## src/rtl/multicycle_pkg.sv

```systemverilog
// Shared definitions for the multi-cycle MIPS-subset sequencer.
// Contents: FSM state encoding, opcode constants, ALU/PC mux encodings,
// error codes and a small opcode-legality helper.
package multicycle_pkg;

  // FSM states; numeric values are also visible on the debug state output.
  typedef enum logic [2:0] {
    ST_IDLE   = 3'd0,
    ST_FETCH  = 3'd1,
    ST_DECODE = 3'd2,
    ST_EXEC   = 3'd3,
    ST_MEM    = 3'd4,
    ST_WB     = 3'd5,
    ST_ERR    = 3'd6
  } state_e;

  // Opcodes (IR[31:26]).
  localparam logic [5:0] OP_RTYPE = 6'b000000;
  localparam logic [5:0] OP_ADDI  = 6'b001000;
  localparam logic [5:0] OP_LW    = 6'b100011;
  localparam logic [5:0] OP_SW    = 6'b101011;
  localparam logic [5:0] OP_BEQ   = 6'b000100;
  localparam logic [5:0] OP_J     = 6'b000010;

  // ALU operation select.
  localparam logic [1:0] ALU_OP_ADD   = 2'b00;
  localparam logic [1:0] ALU_OP_SUB   = 2'b01;
  localparam logic [1:0] ALU_OP_RTYPE = 2'b11;

  // ALU operand selects.
  localparam logic       SRC_A_PC      = 1'b0;
  localparam logic       SRC_A_RS      = 1'b1;
  localparam logic [1:0] SRC_B_RT      = 2'b00;
  localparam logic [1:0] SRC_B_FOUR    = 2'b01;
  localparam logic [1:0] SRC_B_IMM     = 2'b10;
  localparam logic [1:0] SRC_B_IMM_SH2 = 2'b11;

  // PC source select.
  localparam logic [1:0] PC_SRC_ALU    = 2'b00;
  localparam logic [1:0] PC_SRC_ALUOUT = 2'b01;
  localparam logic [1:0] PC_SRC_JUMP   = 2'b10;

  // Error codes.
  localparam logic [1:0] ERR_NONE    = 2'b00;
  localparam logic [1:0] ERR_ILLEGAL = 2'b01;
  localparam logic [1:0] ERR_IMEM_TO = 2'b10;
  localparam logic [1:0] ERR_DMEM_TO = 2'b11;

  // True for opcodes that continue into EXEC after DECODE (j is handled in DECODE).
  function automatic logic op_goes_to_exec(input logic [5:0] op);
    return (op == OP_RTYPE) || (op == OP_ADDI) || (op == OP_LW) ||
           (op == OP_SW)    || (op == OP_BEQ);
  endfunction

endpackage

```

## src/rtl/multicycle_control_if.sv

```systemverilog
// Bundle of all control/handshake signals between the sequencer and the
// datapath/memory side.
// master: the sequencer (drives enables, mux selects, status).
// slave : the datapath/memory side (drives opcode, zero flag, ack, start).
//
// Memory handshake: mem_read_o / mem_write_o act as "valid" and are held
// stable, together with iord_o, until mem_ack_i is seen high on a clock edge;
// mem_ack_i is the "ready" and completes the transfer in that same cycle
// (read data is valid in the ack cycle). A request with no ack for TIMEOUT
// cycles is abandoned and the sequencer enters the error state.
interface multicycle_control_if #(
  parameter int CNT_W = 32
);
  logic             start_i;
  logic [5:0]       op_i;
  logic             zero_i;
  logic             mem_ack_i;
  logic             mem_read_o;
  logic             mem_write_o;
  logic             iord_o;
  logic             ir_write_o;
  logic             pc_write_o;
  logic             reg_write_o;
  logic             reg_dst_o;
  logic             mem_to_reg_o;
  logic             alu_src_a_o;
  logic [1:0]       alu_src_b_o;
  logic [1:0]       alu_op_o;
  logic [1:0]       pc_source_o;
  logic             busy_o;
  logic             err_o;
  logic [1:0]       err_code_o;
  logic [CNT_W-1:0] instr_cnt_o;
  logic [2:0]       state_o;     // debug: current FSM state

  modport master (
    input  start_i, op_i, zero_i, mem_ack_i,
    output mem_read_o, mem_write_o, iord_o, ir_write_o, pc_write_o,
           reg_write_o, reg_dst_o, mem_to_reg_o, alu_src_a_o, alu_src_b_o,
           alu_op_o, pc_source_o, busy_o, err_o, err_code_o, instr_cnt_o,
           state_o
  );

  modport slave (
    output start_i, op_i, zero_i, mem_ack_i,
    input  mem_read_o, mem_write_o, iord_o, ir_write_o, pc_write_o,
           reg_write_o, reg_dst_o, mem_to_reg_o, alu_src_a_o, alu_src_b_o,
           alu_op_o, pc_source_o, busy_o, err_o, err_code_o, instr_cnt_o,
           state_o
  );
endinterface

```

## src/rtl/mem_wait_timer.sv

```systemverilog
// Wait counter for a memory request awaiting ack.
// Ports:
//   clk_i, rst_i : clock, asynchronous active-low reset
//   clear_i      : force counter to zero (asserted whenever no request is pending)
//   en_i         : a request is pending this cycle
//   ack_i        : memory acknowledged this cycle
//   timeout_o    : this is the TIMEOUT-th cycle without ack (ack has priority)
module mem_wait_timer #(
  parameter int TIMEOUT = 255
) (
  input  logic clk_i,
  input  logic rst_i,
  input  logic clear_i,
  input  logic en_i,
  input  logic ack_i,
  output logic timeout_o
);
  localparam int CW = $clog2(TIMEOUT + 1);

  logic [CW-1:0] cnt_q, cnt_d, cnt_inc;

  always_comb begin
    cnt_inc   = cnt_q + CW'(1);
    // Counts this cycle as a wait; firing on the TIMEOUT-th one.
    timeout_o = en_i && !ack_i && (cnt_inc == CW'(TIMEOUT));
    cnt_d     = cnt_q;
    if (clear_i) begin
      cnt_d = '0;
    end else if (en_i && !ack_i && (cnt_q != CW'(TIMEOUT))) begin
      cnt_d = cnt_inc;
    end
  end

  always_ff @(posedge clk_i or negedge rst_i) begin
    if (!rst_i) begin
      cnt_q <= '0;
    end else begin
      cnt_q <= cnt_d;
    end
  end
endmodule

```

## src/rtl/multicycle_control.sv

```systemverilog
// Multi-cycle sequencer for the MIPS-subset datapath (R-type, addi, lw, sw,
// beq, j). Steps the shared ALU and single memory port through
// FETCH/DECODE/EXEC/MEM/WB, handles variable-latency memory with a timeout,
// counts retired instructions and reports sticky errors.
// Ports:
//   clk_i, rst_i : clock, asynchronous active-low reset
//   bus          : master side of multicycle_control_if (opcode, zero flag,
//                  memory ack, start in; datapath enables/selects, status out)
// Control outputs are combinational decodes of the registered state (plus
// ack/zero/opcode where a Mealy decision is needed); all default to 0.
module multicycle_control
  import multicycle_pkg::*;
#(
  parameter int TIMEOUT = 255,
  parameter int CNT_W   = 32
) (
  input  logic                clk_i,
  input  logic                rst_i,
  multicycle_control_if.master bus
);

  state_e           state_q, state_d, boundary_st;
  logic [5:0]       op_q, op_d;
  logic [1:0]       err_code_q, err_code_d;
  logic [CNT_W-1:0] instr_cnt_q, instr_cnt_d;
  logic             retire;
  logic             timer_en, timeout;

  logic       mem_read, mem_write, iord, ir_write, pc_write, reg_write;
  logic       reg_dst, mem_to_reg, alu_src_a;
  logic [1:0] alu_src_b, alu_op, pc_source;

  // Only FETCH and MEM wait on memory; everywhere else the timer is held at
  // zero, so it always starts from zero on entry to either state.
  assign timer_en = (state_q == ST_FETCH) || (state_q == ST_MEM);

  mem_wait_timer #(.TIMEOUT(TIMEOUT)) u_timer (
    .clk_i     (clk_i),
    .rst_i     (rst_i),
    .clear_i   (!timer_en),
    .en_i      (timer_en),
    .ack_i     (bus.mem_ack_i),
    .timeout_o (timeout)
  );

  // start_i only matters at the end of an instruction.
  assign boundary_st = bus.start_i ? ST_FETCH : ST_IDLE;

  always_comb begin
    state_d    = state_q;
    op_d       = op_q;
    err_code_d = err_code_q;
    retire     = 1'b0;
    mem_read   = 1'b0;
    mem_write  = 1'b0;
    iord       = 1'b0;
    ir_write   = 1'b0;
    pc_write   = 1'b0;
    reg_write  = 1'b0;
    reg_dst    = 1'b0;
    mem_to_reg = 1'b0;
    alu_src_a  = SRC_A_PC;
    alu_src_b  = SRC_B_RT;
    alu_op     = ALU_OP_ADD;
    pc_source  = PC_SRC_ALU;

    case (state_q)
      ST_IDLE: begin
        if (bus.start_i) state_d = ST_FETCH;
      end

      ST_FETCH: begin
        mem_read = 1'b1;
        iord     = 1'b0;
        // Ack wins over a coinciding timeout.
        if (bus.mem_ack_i) begin
          ir_write  = 1'b1;
          pc_write  = 1'b1;
          alu_src_a = SRC_A_PC;
          alu_src_b = SRC_B_FOUR;
          alu_op    = ALU_OP_ADD;
          pc_source = PC_SRC_ALU;
          state_d   = ST_DECODE;
        end else if (timeout) begin
          err_code_d = ERR_IMEM_TO;
          state_d    = ST_ERR;
        end
      end

      ST_DECODE: begin
        op_d      = bus.op_i;
        // Speculatively compute the branch target into ALUOut.
        alu_src_a = SRC_A_PC;
        alu_src_b = SRC_B_IMM_SH2;
        alu_op    = ALU_OP_ADD;
        if (bus.op_i == OP_J) begin
          pc_write  = 1'b1;
          pc_source = PC_SRC_JUMP;
          retire    = 1'b1;
          state_d   = boundary_st;
        end else if (op_goes_to_exec(bus.op_i)) begin
          state_d = ST_EXEC;
        end else begin
          err_code_d = ERR_ILLEGAL;
          state_d    = ST_ERR;
        end
      end

      ST_EXEC: begin
        alu_src_a = SRC_A_RS;
        case (op_q)
          OP_RTYPE: begin
            alu_src_b = SRC_B_RT;
            alu_op    = ALU_OP_RTYPE;
            state_d   = ST_WB;
          end
          OP_ADDI: begin
            alu_src_b = SRC_B_IMM;
            alu_op    = ALU_OP_ADD;
            state_d   = ST_WB;
          end
          OP_LW, OP_SW: begin
            alu_src_b = SRC_B_IMM;
            alu_op    = ALU_OP_ADD;
            state_d   = ST_MEM;
          end
          OP_BEQ: begin
            alu_src_b = SRC_B_RT;
            alu_op    = ALU_OP_SUB;
            pc_source = PC_SRC_ALUOUT;
            pc_write  = bus.zero_i;
            retire    = 1'b1;
            state_d   = boundary_st;
          end
          default: begin
            // Unreachable: DECODE only lets legal opcodes through.
            alu_src_a  = SRC_A_PC;
            err_code_d = ERR_ILLEGAL;
            state_d    = ST_ERR;
          end
        endcase
      end

      ST_MEM: begin
        iord      = 1'b1;
        mem_read  = (op_q == OP_LW);
        mem_write = (op_q == OP_SW);
        if (bus.mem_ack_i) begin
          if (op_q == OP_LW) begin
            state_d = ST_WB;
          end else begin
            retire  = 1'b1;
            state_d = boundary_st;
          end
        end else if (timeout) begin
          err_code_d = ERR_DMEM_TO;
          state_d    = ST_ERR;
        end
      end

      ST_WB: begin
        reg_write  = 1'b1;
        reg_dst    = (op_q == OP_RTYPE);
        mem_to_reg = (op_q == OP_LW);
        retire     = 1'b1;
        state_d    = boundary_st;
      end

      ST_ERR: begin
        // Sticky until reset; all enables stay low.
        state_d = ST_ERR;
      end

      default: begin
        state_d = ST_IDLE;
      end
    endcase

    instr_cnt_d = instr_cnt_q + {{(CNT_W-1){1'b0}}, retire};
  end

  always_ff @(posedge clk_i or negedge rst_i) begin
    if (!rst_i) begin
      state_q     <= ST_IDLE;
      op_q        <= '0;
      err_code_q  <= ERR_NONE;
      instr_cnt_q <= '0;
    end else begin
      state_q     <= state_d;
      op_q        <= op_d;
      err_code_q  <= err_code_d;
      instr_cnt_q <= instr_cnt_d;
    end
  end

  assign bus.mem_read_o   = mem_read;
  assign bus.mem_write_o  = mem_write;
  assign bus.iord_o       = iord;
  assign bus.ir_write_o   = ir_write;
  assign bus.pc_write_o   = pc_write;
  assign bus.reg_write_o  = reg_write;
  assign bus.reg_dst_o    = reg_dst;
  assign bus.mem_to_reg_o = mem_to_reg;
  assign bus.alu_src_a_o  = alu_src_a;
  assign bus.alu_src_b_o  = alu_src_b;
  assign bus.alu_op_o     = alu_op;
  assign bus.pc_source_o  = pc_source;
  assign bus.busy_o       = (state_q != ST_IDLE) && (state_q != ST_ERR);
  assign bus.err_o        = (state_q == ST_ERR);
  assign bus.err_code_o   = err_code_q;
  assign bus.instr_cnt_o  = instr_cnt_q;
  assign bus.state_o      = state_q;

endmodule

```

## src/flat_wrapper.sv

```systemverilog
// flat-port wrapper written by rule: the top's interface ports become plain ports
module multicycle_control_flat import multicycle_pkg::*;
#(
  parameter int TIMEOUT = 255,
  parameter int CNT_W   = 32
)
  (clk_i, rst_i, bus_start_i, bus_op_i, bus_zero_i, bus_mem_ack_i, bus_mem_read_o, bus_mem_write_o, bus_iord_o, bus_ir_write_o, bus_pc_write_o, bus_reg_write_o, bus_reg_dst_o, bus_mem_to_reg_o, bus_alu_src_a_o, bus_alu_src_b_o, bus_alu_op_o, bus_pc_source_o, bus_busy_o, bus_err_o, bus_err_code_o, bus_instr_cnt_o, bus_state_o);
  multicycle_control_if #(.CNT_W(CNT_W)) bus_i ();
  input  logic clk_i;
  input  logic rst_i;
  input wire logic [$bits(bus_i.start_i)-1:0] bus_start_i;
  input wire logic [$bits(bus_i.op_i)-1:0] bus_op_i;
  input wire logic [$bits(bus_i.zero_i)-1:0] bus_zero_i;
  input wire logic [$bits(bus_i.mem_ack_i)-1:0] bus_mem_ack_i;
  output wire logic [$bits(bus_i.mem_read_o)-1:0] bus_mem_read_o;
  output wire logic [$bits(bus_i.mem_write_o)-1:0] bus_mem_write_o;
  output wire logic [$bits(bus_i.iord_o)-1:0] bus_iord_o;
  output wire logic [$bits(bus_i.ir_write_o)-1:0] bus_ir_write_o;
  output wire logic [$bits(bus_i.pc_write_o)-1:0] bus_pc_write_o;
  output wire logic [$bits(bus_i.reg_write_o)-1:0] bus_reg_write_o;
  output wire logic [$bits(bus_i.reg_dst_o)-1:0] bus_reg_dst_o;
  output wire logic [$bits(bus_i.mem_to_reg_o)-1:0] bus_mem_to_reg_o;
  output wire logic [$bits(bus_i.alu_src_a_o)-1:0] bus_alu_src_a_o;
  output wire logic [$bits(bus_i.alu_src_b_o)-1:0] bus_alu_src_b_o;
  output wire logic [$bits(bus_i.alu_op_o)-1:0] bus_alu_op_o;
  output wire logic [$bits(bus_i.pc_source_o)-1:0] bus_pc_source_o;
  output wire logic [$bits(bus_i.busy_o)-1:0] bus_busy_o;
  output wire logic [$bits(bus_i.err_o)-1:0] bus_err_o;
  output wire logic [$bits(bus_i.err_code_o)-1:0] bus_err_code_o;
  output wire logic [$bits(bus_i.instr_cnt_o)-1:0] bus_instr_cnt_o;
  output wire logic [$bits(bus_i.state_o)-1:0] bus_state_o;
  assign bus_i.start_i = bus_start_i;
  assign bus_i.op_i = bus_op_i;
  assign bus_i.zero_i = bus_zero_i;
  assign bus_i.mem_ack_i = bus_mem_ack_i;
  assign bus_mem_read_o = bus_i.mem_read_o;
  assign bus_mem_write_o = bus_i.mem_write_o;
  assign bus_iord_o = bus_i.iord_o;
  assign bus_ir_write_o = bus_i.ir_write_o;
  assign bus_pc_write_o = bus_i.pc_write_o;
  assign bus_reg_write_o = bus_i.reg_write_o;
  assign bus_reg_dst_o = bus_i.reg_dst_o;
  assign bus_mem_to_reg_o = bus_i.mem_to_reg_o;
  assign bus_alu_src_a_o = bus_i.alu_src_a_o;
  assign bus_alu_src_b_o = bus_i.alu_src_b_o;
  assign bus_alu_op_o = bus_i.alu_op_o;
  assign bus_pc_source_o = bus_i.pc_source_o;
  assign bus_busy_o = bus_i.busy_o;
  assign bus_err_o = bus_i.err_o;
  assign bus_err_code_o = bus_i.err_code_o;
  assign bus_instr_cnt_o = bus_i.instr_cnt_o;
  assign bus_state_o = bus_i.state_o;
  multicycle_control #(.TIMEOUT(TIMEOUT), .CNT_W(CNT_W)) u_core (.clk_i(clk_i), .rst_i(rst_i), .bus(bus_i));
endmodule
```

## config.mk

```make
export PLATFORM = asap7
export DESIGN_NAME = multicycle_control_flat
export DESIGN_NICKNAME = d
export VERILOG_FILES = /design/src/rtl/multicycle_pkg.sv /design/src/rtl/multicycle_control_if.sv /design/src/rtl/mem_wait_timer.sv /design/src/rtl/multicycle_control.sv /design/src/flat_wrapper.sv
export SDC_FILE = /design/constraint.sdc
export NUM_CORES = 1
export LEC_CHECK = 0
export BUFFER_PORTS_ARGS = -buffer_cell BUFx4_ASAP7_75t_R
export CORE_MARGIN = 2
export CORE_UTILIZATION = 55
export CORNER = BC
export CTS_CLUSTER_SIZE = 8
export DETAILED_ROUTE_END_ITERATION = 16
export PLACE_DENSITY = 0.8
export SYNTH_ARGS = -nofsm -noshare
export SYNTH_HDL_FRONTEND = slang
export SYNTH_SLANG_ARGS = --single-unit
```

## constraint.sdc

```tcl
# times in ps, capacitances in fF
create_clock -name clk_i -period 570 [get_ports clk_i]
set_input_delay 114 -clock clk_i [delete_from_list [all_inputs] [get_ports clk_i]]
set_output_delay 114 -clock clk_i [all_outputs]
set_load 0.5 [all_outputs]
```

## asap7_excerpts/config.mk

```make
# Excerpt of asap7/config.mk
# A value set with ?= is a default, which the design's own settings replace.
export DONT_USE_CELLS          = *x1p*_ASAP7* *xp*_ASAP7*
export DONT_USE_CELLS          += SDF* ICG*
export IO_PLACER_H             ?= M4
export IO_PLACER_V             ?= M5
export MIN_ROUTING_LAYER       ?= M2
export MIN_CLK_ROUTING_LAYER   ?= M4
export MAX_ROUTING_LAYER       ?= M7
```

## asap7_excerpts/tech.lef

```lef
# Excerpt of asap7/lef/asap7_tech_1x_201209.lef
LAYER M2
  TYPE ROUTING ;
  DIRECTION HORIZONTAL ;
  WIDTH 0.018 ;
  PITCH 0.045 0.036 ;
END M2
LAYER M3
  TYPE ROUTING ;
  DIRECTION VERTICAL ;
  PITCH 0.036 ;
  WIDTH 0.018 ;
END M3
LAYER M4
  TYPE ROUTING ;
  DIRECTION HORIZONTAL ;
  PITCH 0.048 ;
  WIDTH 0.024 ;
END M4
LAYER M5
  TYPE ROUTING ;
  DIRECTION VERTICAL ;
  PITCH 0.048 ;
  WIDTH 0.024 ;
END M5
LAYER M6
  TYPE ROUTING ;
  DIRECTION HORIZONTAL ;
  PITCH 0.064 ;
  WIDTH 0.032 ;
END M6
LAYER M7
  TYPE ROUTING ;
  DIRECTION VERTICAL ;
  PITCH 0.064 ;
  WIDTH 0.032 ;
  TYPE ROUTING ;
  DIRECTION VERTICAL ;
END M7
# Excerpt of asap7/lef/asap7sc7p5t_28_R_1x_220121a.lef
SITE asap7sc7p5t
  CLASS CORE ;
  SIZE 0.054 BY 0.270 ;
END asap7sc7p5t
```

## asap7_excerpts/setRC.tcl

```tcl
# Excerpt of asap7/setRC.tcl
# kohm/um and fF/um, for estimates until the routed wires are extracted.
set_layer_rc -layer M2 -resistance 4.62311E-02 -capacitance 1.84542E-01
set_layer_rc -layer M3 -resistance 3.63251E-02 -capacitance 1.53955E-01
set_layer_rc -layer M4 -resistance 2.03083E-02 -capacitance 1.89434E-01
set_layer_rc -layer M5 -resistance 1.93005E-02 -capacitance 1.71593E-01
set_layer_rc -layer M6 -resistance 1.18619E-02 -capacitance 1.76146E-01
set_layer_rc -layer M7 -resistance 1.25311E-02 -capacitance 1.47030E-01
set_wire_rc -signal -resistance 3.23151E-02 -capacitance 1.73323E-01
set_wire_rc -clock -resistance 5.13971E-02 -capacitance 1.44549E-01
```

## asap7_excerpts/cells.lib

```liberty
/* Excerpt of the cell library that the flow read, with its values unchanged. It holds, for a
   selection of cell families, the type with the most total area after synthesis (run 1). It also
   covers part of the worst setup path after layout (run 1). Some of that path's arcs have their
   delay table, with only the index points near the path's slews and loads. Of an arc's conditions,
   only those that set its delay on the path are kept. Units and nominal conditions, the same in
   each file, are given once. Other cells, attributes and tables are omitted. */
/* asap7/lib/NLDM/asap7sc7p5t_AO_RVT_FF_nldm_211120.lib.gz */
library (asap7sc7p5t_AO_RVT_FF_nldm_211120) {
  delay_model : table_lookup;
  capacitive_load_unit (1,ff);
  leakage_power_unit : "1pW";
  time_unit : "1ps";
  voltage_unit : "1V";
  nom_temperature : 0;
  nom_voltage : 0.77;
  operating_conditions (PVT_0P77V_0C) {
    process : 1;
    temperature : 0;
    voltage : 0.77;
  }
  lu_table_template (delay_template_7x7_x1) {
    variable_1 : input_net_transition;
    variable_2 : total_output_net_capacitance;
  }
  cell (AO221x1_ASAP7_75t_R) {
    area : 0.1458;
    pin (Y) {
      direction : output;
      function : "(A1 * A2) + (B1 * B2) + (C)";
      timing () {
        related_pin : "C";
        timing_sense : positive_unate;
        timing_type : combinational;
        when : "(A1 * !A2 * B1 * !B2)";
        cell_fall (delay_template_7x7_x1) {
          index_1 ("10, 20");
          index_2 ("0.72, 1.44");
          values ( \
            "22.1031, 24.6781", \
            "24.3661, 26.9338" \
          );
        }
      }
    }
    pin (A1) {
      direction : input;
      capacitance : 0.524398;
    }
    pin (A2) {
      direction : input;
      capacitance : 0.490212;
    }
    pin (B1) {
      direction : input;
      capacitance : 0.570435;
    }
    pin (B2) {
      direction : input;
      capacitance : 0.537586;
    }
    pin (C) {
      direction : input;
      capacitance : 0.534412;
    }
  }
}
/* asap7/lib/NLDM/asap7sc7p5t_INVBUF_RVT_FF_nldm_220122.lib.gz */
library (asap7sc7p5t_INVBUF_RVT_FF_nldm_211120) {
  lu_table_template (delay_template_7x7_x1) {
    variable_1 : input_net_transition;
    variable_2 : total_output_net_capacitance;
  }
  cell (BUFx4_ASAP7_75t_R) {
    area : 0.10206;
    pin (Y) {
      direction : output;
      function : "A";
      timing () {
        related_pin : "A";
        timing_sense : positive_unate;
        timing_type : combinational;
        cell_fall (delay_template_7x7_x1) {
          index_1 ("5, 10");
          index_2 ("2.88, 5.76, 11.52");
          values ( \
            "18.9473, 21.5124, 25.7711", \
            "20.4529, 23.065, 27.3391" \
          );
        }
      }
    }
    pin (A) {
      direction : input;
      capacitance : 0.581966;
    }
  }
  cell (INVx1_ASAP7_75t_R) {
    area : 0.04374;
    leakage_power () {
      value : 32.6162;
    }
    pin (Y) {
      direction : output;
      function : "!A";
    }
    pin (A) {
      direction : input;
      capacitance : 0.683716;
    }
  }
  cell (INVx2_ASAP7_75t_R) {
    area : 0.05832;
    pin (Y) {
      direction : output;
      function : "!A";
      timing () {
        related_pin : "A";
        timing_sense : negative_unate;
        timing_type : combinational;
        cell_rise (delay_template_7x7_x1) {
          index_1 ("40, 80");
          index_2 ("2.88, 5.76, 11.52");
          values ( \
            "14.9511, 21.1601, 30.3434", \
            "20.1642, 28.4331, 40.8575" \
          );
        }
      }
    }
    pin (A) {
      direction : input;
      capacitance : 1.32045;
    }
  }
}
/* asap7/lib/NLDM/asap7sc7p5t_SIMPLE_RVT_FF_nldm_211120.lib.gz */
library (asap7sc7p5t_SIMPLE_RVT_FF_nldm_250407) {
  lu_table_template (delay_template_7x7) {
    variable_1 : input_net_transition;
    variable_2 : total_output_net_capacitance;
  }
  cell (AND3x1_ASAP7_75t_R) {
    area : 0.08748;
    cell_leakage_power : 64.4823;
    leakage_power () {
      value : 64.4823;
    }
    pin (Y) {
      direction : output;
      function : "(A * B * C)";
    }
    pin (A) {
      direction : input;
      capacitance : 0.653322;
    }
    pin (B) {
      direction : input;
      capacitance : 0.612447;
    }
    pin (C) {
      direction : input;
      capacitance : 0.645417;
    }
  }
  cell (NOR2x1_ASAP7_75t_R) {
    area : 0.08748;
    pin (Y) {
      direction : output;
      function : "(!A * !B)";
      timing () {
        related_pin : "B";
        timing_sense : negative_unate;
        timing_type : combinational;
        cell_fall (delay_template_7x7) {
          index_1 ("40, 80");
          index_2 ("0.72, 1.44");
          values ( \
            "11.1162, 14.5169", \
            "14.1667, 18.6409" \
          );
        }
      }
    }
    pin (A) {
      direction : input;
      capacitance : 1.08944;
    }
    pin (B) {
      direction : input;
      capacitance : 1.10419;
    }
  }
  cell (OR3x1_ASAP7_75t_R) {
    area : 0.08748;
    cell_leakage_power : 72.8067;
    leakage_power () {
      value : 72.8067;
    }
    pin (Y) {
      direction : output;
      function : "(A) + (B) + (C)";
      timing () {
        related_pin : "B";
        timing_sense : positive_unate;
        timing_type : combinational;
        cell_rise (delay_template_7x7) {
          index_1 ("20, 40, 80");
          index_2 ("2.88, 5.76, 11.52");
          values ( \
            "20.1569, 27.7995, 42.9295", \
            "22.9153, 30.5989, 45.7668", \
            "26.316, 33.9728, 49.1718" \
          );
        }
      }
    }
    pin (A) {
      direction : input;
      capacitance : 0.653695;
    }
    pin (B) {
      direction : input;
      capacitance : 0.613187;
    }
    pin (C) {
      direction : input;
      capacitance : 0.646268;
    }
  }
  cell (XNOR2x2_ASAP7_75t_R) {
    area : 0.16038;
    cell_leakage_power : 154.365;
    leakage_power () {
      value : 154.365;
    }
    pin (Y) {
      direction : output;
      function : "(A * B) + (!A * !B)";
    }
    pin (A) {
      direction : input;
      capacitance : 1.08224;
    }
    pin (B) {
      direction : input;
      capacitance : 1.01434;
    }
  }
}
/* asap7/lib/NLDM/asap7sc7p5t_SEQ_RVT_FF_nldm_220123.lib */
library (asap7sc7p5t_SEQ_RVT_FF_nldm_220123) {
  lu_table_template (delay_template_7x7) {
    variable_1 : input_net_transition;
    variable_2 : total_output_net_capacitance;
  }
  cell (DFFASRHQNx1_ASAP7_75t_R) {
    area : 0.37908;
    leakage_power () {
      value : 190.671;
    }
    pin (QN) {
      direction : output;
      function : "IQN";
      timing () {
        related_pin : "CLK";
        timing_sense : non_unate;
        timing_type : rising_edge;
        cell_fall (delay_template_7x7) {
          index_1 ("10, 20, 40, 80");
          index_2 ("2.88, 5.76, 11.52, 23.04");
          values ( \
            "48.2945, 57.9249, 73.4601, 101.169", \
            "51.0991, 60.73, 76.2625, 103.966", \
            "55.2367, 64.8754, 80.4174, 108.155", \
            "60.7485, 70.3828, 85.9414, 113.695" \
          );
        }
      }
    }
    pin (CLK) {
      direction : input;
      capacitance : 0.503152;
    }
    pin (D) {
      direction : input;
      capacitance : 0.623429;
    }
    pin (RESETN) {
      direction : input;
      capacitance : 0.802909;
    }
    pin (SETN) {
      direction : input;
      capacitance : 1.16446;
    }
    ff (IQN,IQNN) {
      clear : "!SETN";
      clocked_on : "CLK";
      next_state : "!D";
      preset : "!RESETN";
    }
  }
}
```

Word level (Yosys, flattened, before mapping) --
Cells that the tools add are included. W data, S select, Z words.
Storage, ports and cells: register bits 51, output and inout bits 54
Cells by class: equality and inequality tests 27, mux-type cells 45, reductions and logical operators 20, $add $sub $neg 2
Operators by type and width (number):
- $add A32 B1 Y32 | 1
- $eq A6 B6 Y1 const B | 4
- $mux W3 | 7
- $pmux W3 S7 | 1
- $mux W2 | 10
- $mux W1 | 17
- $mux W8 | 2
- $ne A2 B2 Y1 const B | 7
- $eq A6 B3 Y1 const B | 2
- $eq A6 B4 Y1 const B | 2
- $logic_not A6 Y1 | 2
- $eq A3 B3 Y1 const B | 3
- $pmux W3 S3 | 1
- $add A8 B1 Y8 const B | 1
- $eq A8 B8 Y1 const B | 1
- $ne A8 B8 Y1 const B | 1
- $pmux W2 S2 | 2
- $pmux W2 S4 | 1
- $reduce_and A8 Y1 | 1
- $eq A3 B2 Y1 const B | 2
- $eq A6 B2 Y1 const B | 1
- $pmux W2 S3 | 1
- $logic_or A1 B1 Y1 | 5
- $reduce_or A5 Y1 | 1
- other kinds (13) | 18

Logic depth before layout (Yosys ltp) --
Gate-level depths: netlist (run 1).
depth after elaboration 8, gate-level depth with buffers 9

Hierarchy --
From an unflattened synthesis (run 1), not the netlist that was laid out.
Unflattened totals: cells, all modules 324, area, all modules 45.927 sq um
By module, submodules not included:
- multicycle_control | sequential area each 16.300 sq um, cells each 275, area each 38.856 sq um, instances 1
- mem_wait_timer | sequential area each 3.033 sq um, cells each 49, area each 7.071 sq um, instances 1

Least setup slack after synthesis (run 1) --
OpenSTA, ideal clock, no wires.
kind input-to-output, start point input port bus_op_i[3], end point output port bus_pc_write_o, required time 456.0 ps, setup slack 262.6 ps, data arrival time 193.4 ps, stages 4, path through OR4x1 -> OR3x1 -> NOR2x1 -> AO221x1
Between the ends: word-level cells in the longest chain between the ends 3
RTL lines:
- from (decl) | line flat_wrapper.sv:12 | input wire logic [$bits(bus_i.op_i)-1:0] bus_op_i;
- $eq A6 B2 Y1 | line multicycle_control.sv:96 | if (bus.op_i == OP_J) begin
- $mux W1 | line multicycle_control.sv:96
- $pmux W1 S3 | line multicycle_control.sv:67 | case (state_q)
- to (decl) | line flat_wrapper.sv:19 | output wire logic [$bits(bus_i.pc_write_o)-1:0] bus_pc_write_o;
Every way passes these cells.

Worst setup path after layout (run 1) --
start point register u_core.state_q[2], in the netlist u_core.bus.state_o[2], end point output port bus_pc_write_o
Between the ends: word-level cells in the longest chain between the ends 2
RTL lines:
- from (decl) | line multicycle_control.sv:22 | state_e state_q, state_d, boundary_st;
- from (signal assigned) | line multicycle_control.sv:189 | state_q <= state_d;
- $eq A3 B2 Y1 / $eq A3 B1 Y1 (equally long branches) | line multicycle_control.sv:67
- $pmux W1 S3 * | line multicycle_control.sv:67
Every way passes the cells marked *; elsewhere a longest branch is shown, timed or not.

The excerpt's cells in the synthesized netlist (run 1) --
Instances and area:
- DFFASRHQNx1 | number 51, area 19.333 sq um
- XNOR2x2 | number 17, area 2.726 sq um
- OR3x1 | number 25, area 2.187 sq um
- INVx1 | number 48, area 2.100 sq um
- AND3x1 | number 16, area 1.400 sq um
- NOR2x1 | number 9, area 0.787 sq um
- AO221x1 | number 2, area 0.292 sq um
- INVx2 | number 3, area 0.175 sq um
- types not in the excerpt (23) | number 132, area 14.318 sq um
- total | number 303, area 43.317 sq um

Slew, load and delay along the final worst setup path (run 1) --
Loads are pin plus wire capacitance. Wire resistance can move a delay away from a plain table lookup.
Launch: kind reg-to-output, launch clock arrival 42.6 ps
Arc by arc:
- DFFASRHQNx1 | timing arc CLK -> QN, transitions rise -> fall, input wire delay 0.0 ps, input slew 36.6 ps, output load 10.80 fF, arc delay 76.2 ps
- INVx2 | timing arc A -> Y, transitions fall -> rise, input wire delay 3.1 ps, input slew 69.6 ps, output load 5.39 fF, arc delay 25.3 ps
- OR3x1 | timing arc B -> Y, transitions rise -> rise, input wire delay 0.5 ps, input slew 32.5 ps, output load 9.15 fF, arc delay 38.0 ps
- NOR2x1 | timing arc B -> Y, transitions rise -> fall, input wire delay 0.8 ps, input slew 59.3 ps, output load 1.37 fF, arc delay 16.1 ps
- AO221x1 | timing arc C -> Y, transitions fall -> fall, input wire delay 0.1 ps, input slew 19.0 ps, output load 0.64 fF, arc delay 23.8 ps
- BUFx4 | timing arc A -> Y, transitions fall -> fall, input wire delay 0.0 ps, input slew 8.3 ps, output load 0.93 fF, arc delay 18.2 ps
End of the path: data arrival time 244.9 ps, required time 456.0 ps, setup slack 211.1 ps

==> out/summary.json, run 1 <==
{
  "final_antenna_net_count": {"value": 0},
  "synth_area": {"value": 43.3, "unit": "sq um"},
  "synthDistinctLibCells": {"value": 31},
  "num_vias": {"value": 3104},
  "grt_use_m4": {"value": 3.34, "unit": "%"},
  "p_int": {"value": 0.299, "unit": "mW"},
  "ys_seq_area_share": {"value": 44.6, "unit": "%"},
  "cts.sink_count": {"value": 51},
  "drc_errors": {"value": 0},
  "ys.warnings.count": {"value": 1},
  "worst-setup-path-type": {"value": "reg2out"},
  "cts_tree": {"value": "built"},
  "synth-main-ff-cell": {"value": "DFFASRHQNx1"},
  "io-pin-count": {"value": 65},
  "antenna_cells": {"value": 0},
  "final_setup_slack_of_the_worst_path": {"value": 211, "unit": "ps"},
  "cp.arrival": {"value": 245, "unit": "ps"},
  "routed_len_inst": {"value": 1.82, "unit": "microns"},
  "post-cts-setup-buffer-count": {"value": 0},
  "dp.final_hpwl": {"value": 678, "unit": "microns"},
  "max_clock_freq": {"value": 2.79, "unit": "GHz"},
  "fillerInstances": {"value": 410},
  "worst_pin_slew": {"value": 103, "unit": "ps"},
  "outcome": {"value": "finished, final reports clean"},
  "grt_max_degree": {"value": 52},
  "syn_to_final_growth": {"value": 24.0, "unit": "%"},
  "layout.core_utilization": {"value": 70.6, "unit": "%"},
  "yosys-top-cells-count": {"value": "DFFASRHQNx1, INVx1, OR3x1"},
  "fraction_of_layout_instances_using_a_drive_strength_above_1": {"value": 30.6, "unit": "%"},
  "worstHoldPathType": {"value": "reg2reg"},
  "p_seq_share": {"value": 40.3, "unit": "%"},
  "drt_first_pass_iters": {"value": 3},
  "die_height": {"value": 12.9, "unit": "microns"},
  "synthDominantAreaCellType": {"value": "DFFASRHQNx1"},
  "power-per-cell-area": {"value": 9160, "unit": "nW/um^2"},
  "yosys.cell_count.top_type": {"value": "DFFASRHQNx1"},
  "tns": {"value": 0, "unit": "ps"},
  "cts_buffers": {"value": 5},
  "synth-seq-cells": {"value": 51},
  "place_worst_setup_slack": {"value": 219, "unit": "ps"},
  "postSynthAreaPerCell": {"value": 0.143, "unit": "sq um"},
  "finalSetupViolations": {"value": 0},
  "combPwrFrac": {"value": 46.9, "unit": "%"},
  "total_detailed_routing_wirelength": {"value": 866, "unit": "microns"},
  "critical_path_required": {"value": 456, "unit": "ps"},
  "gp_congestion": {"value": 0.560},
  "clkLatencyLatePin": {"value": 44, "unit": "ps"},
  "grt_m2_use": {"value": 13.6, "unit": "%"},
  "die_width": {"value": 12.9, "unit": "microns"},
  "crit_fanout": {"value": 11},
  "dieArea": {"value": 166, "unit": "sq um"},
  "first_global_vias": {"value": 2842},
  "floorplan.core_area": {"value": 76.0, "unit": "sq um"},
  "power.ir.vdd_worst": {"value": 0.00244, "unit": "V"},
  "fin_nets": {"value": 422},
  "slew-limit-headroom": {"value": 67.7, "unit": "%"},
  "end_kind": {"value": "output pin"},
  "total_switching_power": {"value": 0.193, "unit": "mW"},
  "rsz0062_at_grt": {"value": "no"},
  "io_buffers": {"value": 64},
  "synthDominantCellAreaShare": {"value": 44.6, "unit": "%"},
  "timing_hold_violations_final": {"value": 0},
  "p_leak": {"value": 31.1, "unit": "nW"},
  "clk_transition_reported_paths": {"value": 37, "unit": "ps"},
  "grt_util_m3": {"value": 12.3, "unit": "%"},
  "cts_hold_buffers": {"value": 0},
  "finalClockSkew": {"value": 5.07, "unit": "ps"},
  "core.rowCount": {"value": 32},
  "post_cts_resized": {"value": 0},
  "power.share.switching": {"value": 39.1, "unit": "%"},
  "starting_density_of_the_core": {"value": 57.0, "unit": "%"},
  "most_crowded_layer_after_global_routing": {"value": "M2"},
  "finalCritPeriodShare": {"value": 63.0, "unit": "%"},
  "max_cap_viol_count": {"value": 0},
  "wire_length_of_the_first_global_routing_pass": {"value": 1.39, "unit": "mm"},
  "asyncSetResetFlopFracSynth": {"value": 100, "unit": "%"},
  "clock_tree.buffer_depth": {"value": 2},
  "layout_min_cycle_time": {"value": 359, "unit": "ps"},
  "cts.htree.levels": {"value": 2},
  "postSynthCellCount": {"value": 303},
  "clock_power_share": {"value": 12.8, "unit": "%"},
  "grt_overflow": {"value": 0},
  "grt.total_usage": {"value": 6.25, "unit": "%"},
  "synth.area.top_cells": {"value": "DFFASRHQNx1, XNOR2x2, OR3x1"},
  "ctsRootBufferMaster": {"value": "BUFx2"},
  "detail_route.iter0.violations": {"value": 105},
  "worstSetupStartpointType": {"value": "flop"},
  "vias_per_cell": {"value": 6.52},
  "finalMaxSlewViolations": {"value": 0}
}
[critical path: stages, from the launching register on]
cell and delay [ps]:
DFFASRHQNx1 76, INVx2 25, OR3x1 38, NOR2x1 16, AO221x1 24, BUFx4 18
[per-layer routing]
layer | share of wire (%) | routed length, microns | vias up
M7 | 0 | 0 | -
M6 | 0 | 0 | 0
M5 | 2.3 | 20 | 0
M4 | 14 | 125 | 34
M3 | 49 | 421 | 220
M2 | 35 | 299 | 1687
M1 | - | - | 1163
[path summary, 6_finish.rpt]
path / start / end / slack [ps] / depth (start not counted)
min in group asynchronous: rst_i / u_core.bus.instr_cnt_o[31]$_DFF_PN0_ / 81 / 1
max in group asynchronous: rst_i / u_core.u_timer.cnt_q[3]$_DFFE_PN0P_ / 462 / 1
hold / removal: u_core.bus.instr_cnt_o[31]$_DFF_PN0_ / u_core.bus.instr_cnt_o[31]$_DFF_PN0_ / 42 / 2
setup reg to reg: u_core.bus.state_o[2]$_DFFE_PN0P_ / u_core.bus.instr_cnt_o[20]$_DFF_PN0_ / 266 / 6
setup / recovery: u_core.bus.state_o[2]$_DFFE_PN0P_ / bus_pc_write_o / 211 / 5
hold reg to reg: u_core.bus.instr_cnt_o[31]$_DFF_PN0_ / u_core.bus.instr_cnt_o[31]$_DFF_PN0_ / 42 / 2
[flip-flops by register name (all words and copies together), names as in the netlist]
name and count:
u_core.bus.err_code_o 2, u_core.u_timer.cnt_q 8, u_core.op_q 6, u_core.bus.instr_cnt_o 32
u_core.bus.state_o 3
[power groups by stage]
| stage | combinational (mW) | sequential [mW] | clock, mW |
|---|---|---|---|
| final | 0.231 | 0.198 | 0.0630 |
| after global routing | 0.242 | 0.201 | 0.0675 |
| after CTS | 0.232 | 0.198 | 0.0640 |
| after detailed placement | 0.231 | 0.202 | 0 |
| after global placement | 0.229 | 0.201 | 0 |
| after floorplan | 0.179 | 0.187 | 0 |
[cell families after synthesis]
family	share of synthesized area (%)
simple gates	24.3
buf+inv	7.67
flops	44.6
compound gates	11.5
xor+xnor	11.5
fa+ha+maj	0.303
other cells	0.101
[through the flow]
stage | total power, mW | cells | hold slack, ps | area, sq um
finish | 0.492 | 476 | 42.2 | 53.7
global route | 0.510 | 476 | 43.7 | 53.7
CTS | 0.494 | 476 | 42.5 | 53.7
detailed placement | 0.433 | 468 | 42.3 | 52.9
global placement | 0.430 | 468 | 41.8 | 52.9
floorplan | 0.366 | 353 | 40.9 | 45.5
[layout by cell type, fill, tap and decap left out, drive strengths merged]
| cell type | n |
|---|---|
| AO221 | 2 |
| NOR2 | 9 |
| CKINVDC | 1 |
| OA31 | 2 |
| OAI21 | 7 |
| AOI21 | 5 |
| OR4 | 20 |
| DFFASRHQN | 51 |
| AO21 | 12 |
| AND5 | 1 |
| TIEHI | 51 |
| OA21 | 7 |
| MAJ | 1 |
| OA211 | 5 |
| BUF | 69 |
| AND4 | 3 |
| XNOR2 | 29 |
| AND2 | 12 |
| AOI22 | 2 |
| OR2 | 5 |
| OR5 | 9 |
| AOI221 | 1 |
| AND3 | 16 |
| NAND2 | 13 |
| INV | 53 |
| XOR2 | 1 |
| OR3 | 25 |
[layout make-up]
class	count	area, sq um	area share (%)
Sequential cell	51	19.3	36.0
Inverter	51	2.27	4.24
Tie cell	51	2.23	4.15
Multi-Input combinational cell	187	20.6	38.4
Clock buffer	5	0.365	0.679
Clock inverter	3	0.481	0.896
Timing Repair Buffer	64	6.53	12.2
Tap cell	64	1.87	3.48
No activity file was read; power rests on OpenSTA's default activity.
==> run 2, diff against run 1 <==
Settings changed: ABC_AREA from default to 1, PLACE_DENSITY 0.8 to 0.79.
Clock period 570 ps to 350 ps, I/O delays scaled along.
==> run 2 against run 1 <==
  * Synthesized cell count increased by 26%
  * Area after synthesis increased by 21%
  * Register-to-register slack got worse by 220 ps
  * Final area increased by 18%
  * Sequential share of layout area decreased by 5.4 points
  * Sequential cell count unchanged
  * Clock power increased by 79%
  * Routed wire length increased by 21%
  * Critical endpoint unchanged
  * Non-clock buffer count increased by 2
  * Global-route usage increased by 0.45 points
==> out/summary.json, run 2 <==
{
  "detail_route.iter0.violations": {"value": 73},
  "power.ir.vdd_worst": {"value": 0.00335, "unit": "V"},
  "routed_len_inst": {"value": 1.85, "unit": "microns"},
  "io-pin-count": {"value": 65},
  "cts.htree.levels": {"value": 2},
  "end_kind": {"value": "output pin"},
  "synth_compound_area_share": {"value": 8.58, "unit": "%"},
  "vias_per_cell": {"value": 6.43},
  "synthSimpleGateAreaFrac": {"value": 36.5, "unit": "%"},
  "fin_worst_hold_slack": {"value": 26.2, "unit": "ps"},
  "drt_first_pass_iters": {"value": 2},
  "critical_path_required": {"value": 280, "unit": "ps"},
  "starting_density_of_the_core": {"value": 57.3, "unit": "%"},
  "asyncSetResetFlopFracSynth": {"value": 100, "unit": "%"},
  "syn_to_final_growth": {"value": 20.7, "unit": "%"},
  "cts_hold_buffers": {"value": 0},
  "final_setup_slack_of_the_worst_path": {"value": 33.2, "unit": "ps"},
  "synth_comb_area_leader": {"value": "simple AND/OR/NAND/NOR gates"},
  "worst_pin_slew": {"value": 129, "unit": "ps"},
  "finish.cell_count_without_fillers": {"value": 568},
  "layout_min_cycle_time": {"value": 317, "unit": "ps"},
  "grt_max_degree": {"value": 52},
  "post-cts-setup-buffer-count": {"value": 0},
  "postSynthCellCount": {"value": 383},
  "synth-main-ff-cell": {"value": "DFFASRHQNx1"},
  "finalMaxSlewViolations": {"value": 0},
  "instance_area_after_placement": {"value": 62.4, "unit": "sq um"},
  "max_cap_viol_count": {"value": 0},
  "gp_congestion": {"value": 0.555},
  "io_buffers": {"value": 64},
  "layout.cells.most_common_list": {"value": "BUFx4, INVx1, DFFASRHQNx1, TIEHIx1, NOR2x1"},
  "cp.arrival": {"value": 247, "unit": "ps"},
  "antenna_cells": {"value": 0},
  "power-per-cell-area": {"value": 8460, "unit": "nW/um^2"},
  "ys.warnings.count": {"value": 1},
  "fraction_of_layout_instances_using_a_drive_strength_above_1": {"value": 31.9, "unit": "%"},
  "largest_register_ffs": {"value": 32},
  "crit_fanout": {"value": 8},
  "post_cts_resized": {"value": 0},
  "yosys.cell_count.top_type": {"value": "INVx1"},
  "ctsRootBufferMaster": {"value": "BUFx2"},
  "max_clock_freq": {"value": 3.16, "unit": "GHz"},
  "layout.core_utilization": {"value": 69.1, "unit": "%"},
  "cts_buffers": {"value": 5},
  "tns": {"value": 0, "unit": "ps"},
  "wire_length_of_the_first_global_routing_pass": {"value": 1.70, "unit": "mm"},
  "synth_fa_ha_area_share": {"value": 0, "unit": "%"},
  "yosys-top-cells-count": {"value": "INVx1, DFFASRHQNx1, NOR2x1"},
  "timing_hold_violations_final": {"value": 0},
  "rsz0062_at_grt": {"value": "no"},
  "regToRegStartpoint": {"value": "u_core.bus.state_o[1]$_DFFE_PN0P_"},
  "report.power.total": {"value": 0.534, "unit": "mW"},
  "grt.total_usage": {"value": 6.70, "unit": "%"},
  "final_antenna_net_count": {"value": 0},
  "die_width": {"value": 13.8, "unit": "microns"},
  "layout.cells.most_common": {"value": "BUFx4"},
  "ys_seq_area_share": {"value": 37.0, "unit": "%"},
  "total_detailed_routing_wirelength": {"value": 1.05, "unit": "mm"},
  "num_vias": {"value": 3651},
  "drc_errors": {"value": 0},
  "finalClockSkew": {"value": 5.19, "unit": "ps"},
  "route.m4.wl": {"value": 116, "unit": "microns"},
  "synthDominantAreaCellType": {"value": "DFFASRHQNx1"},
  "cts.sink_count": {"value": 51},
  "synthDominantCellAreaShare": {"value": 37.0, "unit": "%"},
  "wl_m2": {"value": 379, "unit": "microns"},
  "critical_path.startpoint": {"value": "u_core.bus.state_o[1]$_DFFE_PN0P_"},
  "finalSetupViolations": {"value": 0},
  "synthDistinctLibCells": {"value": 33},
  "floorplan.core_area": {"value": 91.3, "unit": "sq um"},
  "wl_m3": {"value": 515, "unit": "microns"},
  "core.rowCount": {"value": 35},
  "uppermost_metal_layer_occupied_by_signal_nets": {"value": "M5"},
  "post_synth_xor_area_fraction": {"value": 10.4, "unit": "%"},
  "grt_overflow": {"value": 0},
  "clock_tree.buffer_depth": {"value": 2},
  "worstHoldPathType": {"value": "in2async"},
  "slew-limit-headroom": {"value": 59.7, "unit": "%"},
  "dp.final_hpwl": {"value": 863, "unit": "microns"},
  "synth.area.top_cells": {"value": "DFFASRHQNx1, XOR2x2, NOR2x1"},
  "place_worst_setup_slack": {"value": 61.6, "unit": "ps"},
  "die_height": {"value": 13.8, "unit": "microns"},
  "synth_area": {"value": 52.3, "unit": "sq um"},
  "fillerInstances": {"value": 473},
  "cts_tree": {"value": "built"},
  "finalCritPeriodShare": {"value": 90.5, "unit": "%"},
  "p_leak": {"value": 38.2, "unit": "nW"},
  "reg2regPathDepth": {"value": 8},
  "final_std_cell_area_no_fill": {"value": 63.2, "unit": "sq um"},
  "clkLatencyLatePin": {"value": 44, "unit": "ps"},
  "outcome": {"value": "finished, final reports clean"},
  "dieArea": {"value": 189, "unit": "sq um"},
  "worstSetupStartpointType": {"value": "flop"},
  "post_placement_cell_count": {"value": 560},
  "postSynthAreaPerCell": {"value": 0.137, "unit": "sq um"},
  "worst-setup-path-type": {"value": "reg2out"},
  "first_global_vias": {"value": 3409},
  "fin_nets": {"value": 508},
  "clk_transition_reported_paths": {"value": 36, "unit": "ps"},
  "synth-seq-cells": {"value": 51}
}
-- run 2: final cells by class --
cell class / instances / area, sq um / area share [%]
multi-input cells: 257 / 29.1 / 46.0
inverters: 65 / 3.00 / 4.76
flip-flops and latches: 51 / 19.3 / 30.6
clock inverters: 2 / 0.190 / 0.300
well taps: 70 / 2.04 / 3.23
tie cells: 51 / 2.23 / 3.53
clock buffers: 6 / 0.539 / 0.854
repair buffers: 66 / 6.77 / 10.7
-- run 2: cells by family after synthesis --
group                     after synthesis
AOI/OAI and AO/OA                      42
buffers and inverters                  74
xor gates and xnor gates               34
other                                   1
and+or+nand+nor                       181
DFF                                    51
-- run 2: layer usage --
metal | GRT usage, % | vias up
M2 | 14.8 | 1977
M4 | 2.67 | 41
M1 | - | 1384
M7 | 0 | -
M6 | 0 | 0
M5 | 1.83 | 0
M3 | 13.4 | 249
-- run 2: final timing paths --
check	slack [ps]	to
setup / recovery	33	bus_pc_write_o
hold reg to reg	43	u_core.u_timer.cnt_q[4]$_DFFE_PN0P_
min in group clk_i	43	u_core.u_timer.cnt_q[4]$_DFFE_PN0P_
setup reg to reg	50	u_core.bus.instr_cnt_o[16]$_DFF_PN0_
max in group asynchronous	276	u_core.bus.instr_cnt_o[8]$_DFF_PN0_
hold / removal	26	u_core.op_q[2]$_DFFE_PN0P_
-- run 2: report_power, final --
part / internal, mW / total (mW) / switching (mW)
Clock: 0.0374 / 0.113 / 0.0754
Combinational: 0.0850 / 0.168 / 0.0831
Sequential: 0.212 / 0.253 / 0.0412
Total: 0.334 / 0.534 / 0.200
-- run 2: critical path, stage by stage (launching register included) --
cell	delay (ps)
DFFASRHQNx1	83
NOR3x2	33
NAND3x1	25
INVx1	17
AO221x1	24
BUFx4	18
